File: src/rtl/seq_detect_param.sv
// Parametrised serial pattern detector with enable, overlap/consume modes,
// Moore or Mealy match output, and a saturating match counter with sync clear.
module seq_detect_param #(
  parameter int             N       = 4,
  parameter logic [N-1:0]   PATTERN = 4'b1101,
  parameter bit             OVERLAP = 1'b1,
  parameter bit             MOORE   = 1'b1,
  parameter int             CNT_W   = 8
) (
  input  logic             clk,
  input  logic             rst,
  input  logic             en,
  input  logic             x,
  input  logic             clr,
  output logic             y,
  output logic [CNT_W-1:0] match_cnt,
  output logic             cnt_sat
);

  localparam int                FW      = $clog2(N + 1);
  localparam logic [FW-1:0]     FULL    = FW'(N);
  localparam logic [CNT_W-1:0]  CNT_MAX = '1;

  logic [N-1:0]     hist_q, hist_d, nh;
  logic [FW-1:0]    fill_q, fill_d, nf;
  logic [CNT_W-1:0] cnt_q, cnt_d;
  logic             y_q, y_d;
  logic             hit;

  generate
    if (N == 1) begin : g_nh_single
      assign nh = x;
    end else begin : g_nh_shift
      assign nh = {hist_q[N-2:0], x};
    end
  endgenerate

  // rst gates hit so the Mealy output is quiet while held in reset.
  always_comb begin
    nf  = (fill_q == FULL) ? fill_q : fill_q + FW'(1);
    hit = en & ~rst & (nh == PATTERN) & (nf == FULL);
  end

  always_comb begin
    hist_d = hist_q;
    fill_d = fill_q;
    cnt_d  = cnt_q;
    y_d    = hit;
    if (clr) begin
      hist_d = '0;
      fill_d = '0;
      cnt_d  = '0;
      y_d    = 1'b0;
    end else if (en) begin
      hist_d = nh;
      fill_d = (hit && !OVERLAP) ? '0 : nf;
      if (hit && cnt_q != CNT_MAX) begin
        cnt_d = cnt_q + CNT_W'(1);
      end
    end
  end

  always_ff @(posedge clk or posedge rst) begin
    if (rst) begin
      hist_q <= '0;
      fill_q <= '0;
      cnt_q  <= '0;
      y_q    <= 1'b0;
    end else begin
      hist_q <= hist_d;
      fill_q <= fill_d;
      cnt_q  <= cnt_d;
      y_q    <= y_d;
    end
  end

  assign y         = MOORE ? y_q : (hit & ~clr);
  assign match_cnt = cnt_q;
  assign cnt_sat   = (cnt_q == CNT_MAX);

endmodule

File: config.mk
export PLATFORM = ihp-sg13g2
export DESIGN_NAME = seq_detect_param
export DESIGN_NICKNAME = d
export VERILOG_FILES = /design/src/rtl/seq_detect_param.sv
export SDC_FILE = /design/constraint.sdc
export NUM_CORES = 1
export LEC_CHECK = 0
export ABC_AREA = 1
export BUFFER_PORTS_ARGS = -buffer_cell sg13g2_buf_2
export CAP_MARGIN = 15
export CORE_AREA = 18 18 81 84
export CTS_BUF_LIST = sg13g2_buf_2
export CTS_CLUSTER_SIZE = 5
export DETAILED_ROUTE_END_ITERATION = 10
export DIE_AREA = 0 0 99 102
export PLACE_DENSITY_LB_ADDON = 0.2
export SLEW_MARGIN = 25
export SYNTH_ARGS = -nofsm -noshare
export SYNTH_HDL_FRONTEND = slang
export SYNTH_SLANG_ARGS = --single-unit
File: constraint.sdc
create_clock -name clk -period 1.16 [get_ports clk]
set_clock_uncertainty 0.15 [all_clocks]
set_input_delay 0.058 -clock clk [delete_from_list [all_inputs] [get_ports clk]]
set_output_delay 0.058 -clock clk [all_outputs]
set_load 0.01 [all_outputs]
==> results.json <==
{
  "status": "finished, violations left",
  "violations": "negative setup slack",
  "drv_fanout": 0,
  "synth_nets": 109,
  "netSwitchingFraction_pct": 16.7,
  "fillers": 251,
  "cts-root-buf": "buf_2",
  "portBuffers": 14,
  "grt_pass1_wl_mm": 4.87,
  "p_switching_uw": 179,
  "antenna_found_initial": 0,
  "tritoncts": "built",
  "num_vias": 805,
  "final_max_slew_viol_count": 0,
  "initial_core_util_pct": 36.5,
  "grt_pass1_vias": 830,
  "p_comb_share_pct": 8.2,
  "rsz0062_at_grt": "yes",
  "p_clk_share_pct": 23.0,
  "fmax_ghz": 0.852,
  "worst_pin_slew_ps": 237,
  "grt_overflow_total": 0,
  "drv_cap": 0,
  "drc": 0,
  "start_kind": "flop",
  "place_hpwl_mm": 2.06,
  "viasPerCell": 5.19,
  "period_minus_slack_ps": 1170,
  "grt_usage_pct": 4.51,
  "num_tap_cells": 0,
  "crit_path_cell_trace": "nand3_1 > nor3_2 > nand4_1 > buf_1 > nand2_2 > buf_8 > nand2_2 > nand2_1 > nand2_1",
  "rows": 17,
  "slew_headroom_pct": 90.5,
  "r2r_cells": 9,
  "crit_arrival_ps": 1090,
  "ys_ff_latch": 15,
  "fin_area_mm2": 0.00197,
  "cp-end-kind": "flop",
  "syn_area_mm2": 0.00146,
  "yosys.area_share.simple_pct": 37.0,
  "multi_input_area_um2": 653,
  "synth_compound_area_share_pct": 4.96,
  "slowest_stage": "dfrbpq_2",
  "required_ps": 1080,
  "die-width_um": 99,
  "pre_cts_ws_ps": -60.7,
  "path_max_fanout": 8,
  "htree_levels": 2,
  "drt_iter0_markers": 76,
  "setup_slack_ps": -14.2,
  "leakagePower_nw": 135,
  "die_h_um": 102,
  "finalPower_mw": 1.07,
  "synth_warnings": 1,
  "cts_buffers": 5,
  "max_stage_delay_ps": 190,
  "finalSetupViolations": 3,
  "drive_gt1_share_pct": 21.9,
  "core_area_mm2": 0.00401,
  "n_antenna_cell": 0,
  "wire_per_inst_um": 18.2,
  "io_pins": 15,
  "clkSlewWorstSetupHoldPaths_ps": 50,
  "vdd_drop_max_mv": 4.42,
  "cts_sinks": 15,
  "place.gp.congestion": 0.458,
  "clockBufferDepth": 2,
  "min_period_over_period_pct": 101,
  "firstDrtPassIters": 4,
  "criticalPathCategory": "flop to flop",
  "power_density_mw_per_mm2": 543,
  "hold_path_class": "input pin to flop",
  "intPower_uw": 889,
  "min_path_cells": 4,
  "p_seq_share_pct": 68.8,
  "synthXorXnorAreaFrac_pct": 1.99,
  "postPlaceCellArea_mm2": 0.00174,
  "area_growth_pct": 34.6,
  "grt_max_degree": 9,
  "clk-insertion-delay-late_ps": 190,
  "synthCells": 104,
  "layout.area.seq_um2": 740,
  "yosysSeqAreaShare_pct": 50.2,
  "die-area_mm2": 0.0101,
  "finalSetupTns_ps": -28.3,
  "drtAntennaViolNets": 0,
  "syn_area_per_cell_um2": 14.1,
  "routed_wl_mm": 2.82,
  "yosysUniqueCellTypes": 19,
  "final_cell_mix": "nand2_1 (22), buf_1 (22), buf_2 (21), inv_1 (12), dfrbpq_1 (12)",
  "synth_comb_area_leader": "simple AND/OR/NAND/NOR gates",
  "synthMuxAreaShare_pct": 0,
  "final_hold_viol_count": 0,
  "fin_nets": 159
}
registers in the layout, indices dropped and copies added (netlist names):
| name | cells |
|---|---|
| fill_q | 3 |
| hist_q | 3 |
| match_cnt | 8 |
| y | 1 |
cells by family (layout without fill, tap and decap cells):
kind of cell,Yosys count,after routing
DFF,15,15
xor gates and xnor gates,2,2
and+or+nand+nor,64,64
buffers and inverters,15,66
AOI/OAI and AO/OA,8,8
Yosys cell counts, drive strengths merged:
cell type	count	area share, %
and2	1	0.62
nor2	11	5.5
nand3	8	5.0
o21ai	7	4.3
nand4	2	1.5
a21oi	1	0.62
inv	14	5.3
xnor2	2	2.0
buf	1	0.50
nand2	26	13
dfrbpq	15	50
nor4	1	0.74
nor3	8	5.5
nand2b	3	1.9
nand3b	2	1.7
nor2b	2	1.2
area by class of cell:
class	count	area share (%)
clock buffer	7	3.23
clock inverter	1	0.276
inverter	14	4.15
sequential	15	37.6
multi-input combinational	74	33.2
timing repair buffer	44	21.6
final timing paths:
path	from	end	slack (ps)
max reg2reg	match_cnt[2]	match_cnt[2]	-10
min reg2reg	match_cnt[7]	match_cnt[7]	160
min in group asynchronous	rst	match_cnt[5]	150
max	match_cnt[2]	match_cnt[2]	-10
min	clr	fill_q[1]	30
max in group asynchronous	rst	match_cnt[1]	390
power groups by stage:
stage / Clock, mW / Combinational (mW) / Sequential (mW)
floorplan: 0 / 0.0474 / 0.743
global placement: 0 / 0.0711 / 0.745
global route: 0.280 / 0.0985 / 0.736
finish: 0.246 / 0.0873 / 0.735
CTS: 0.254 / 0.0875 / 0.735
detailed placement: 0 / 0.0702 / 0.746
stage by stage:
stage          utilization (%)  cells  hold slack [ps]
5_1_grt                   49.1    155             42.2
4_1_cts                   48.7    153             19.1
2_1_floorplan                -    104             7.39
3_3_place_gp              43.3    134             97.2
3_5_place_dp              43.3    134             99.3
6_report                  49.1    155             26.7
metal layers:
layer | routed length (um) | vias up | global-route usage, %
Metal1 | - | 449 | -
Metal2 | 1570 | 352 | 11.1
Metal3 | 1230 | 4 | 7.25
Metal4 | 19 | 0 | 0
Metal5 | 0 | - | 0
repair_timing:
action,CTS,global route
setup endpoints to repair,8,10
endpoints found under the hold margin,8,0
hold buffers,7,0
pin swaps,1,1
setup buffers,4,2
resized for setup,1,1
worst max-delay path, delay by kind of cell (launching register included):
family,cells,cell delay [ps]
flops,1,190
simple gates,7,530
buf+inv,2,190
No activity file was read; power rests on OpenSTA's default activity.
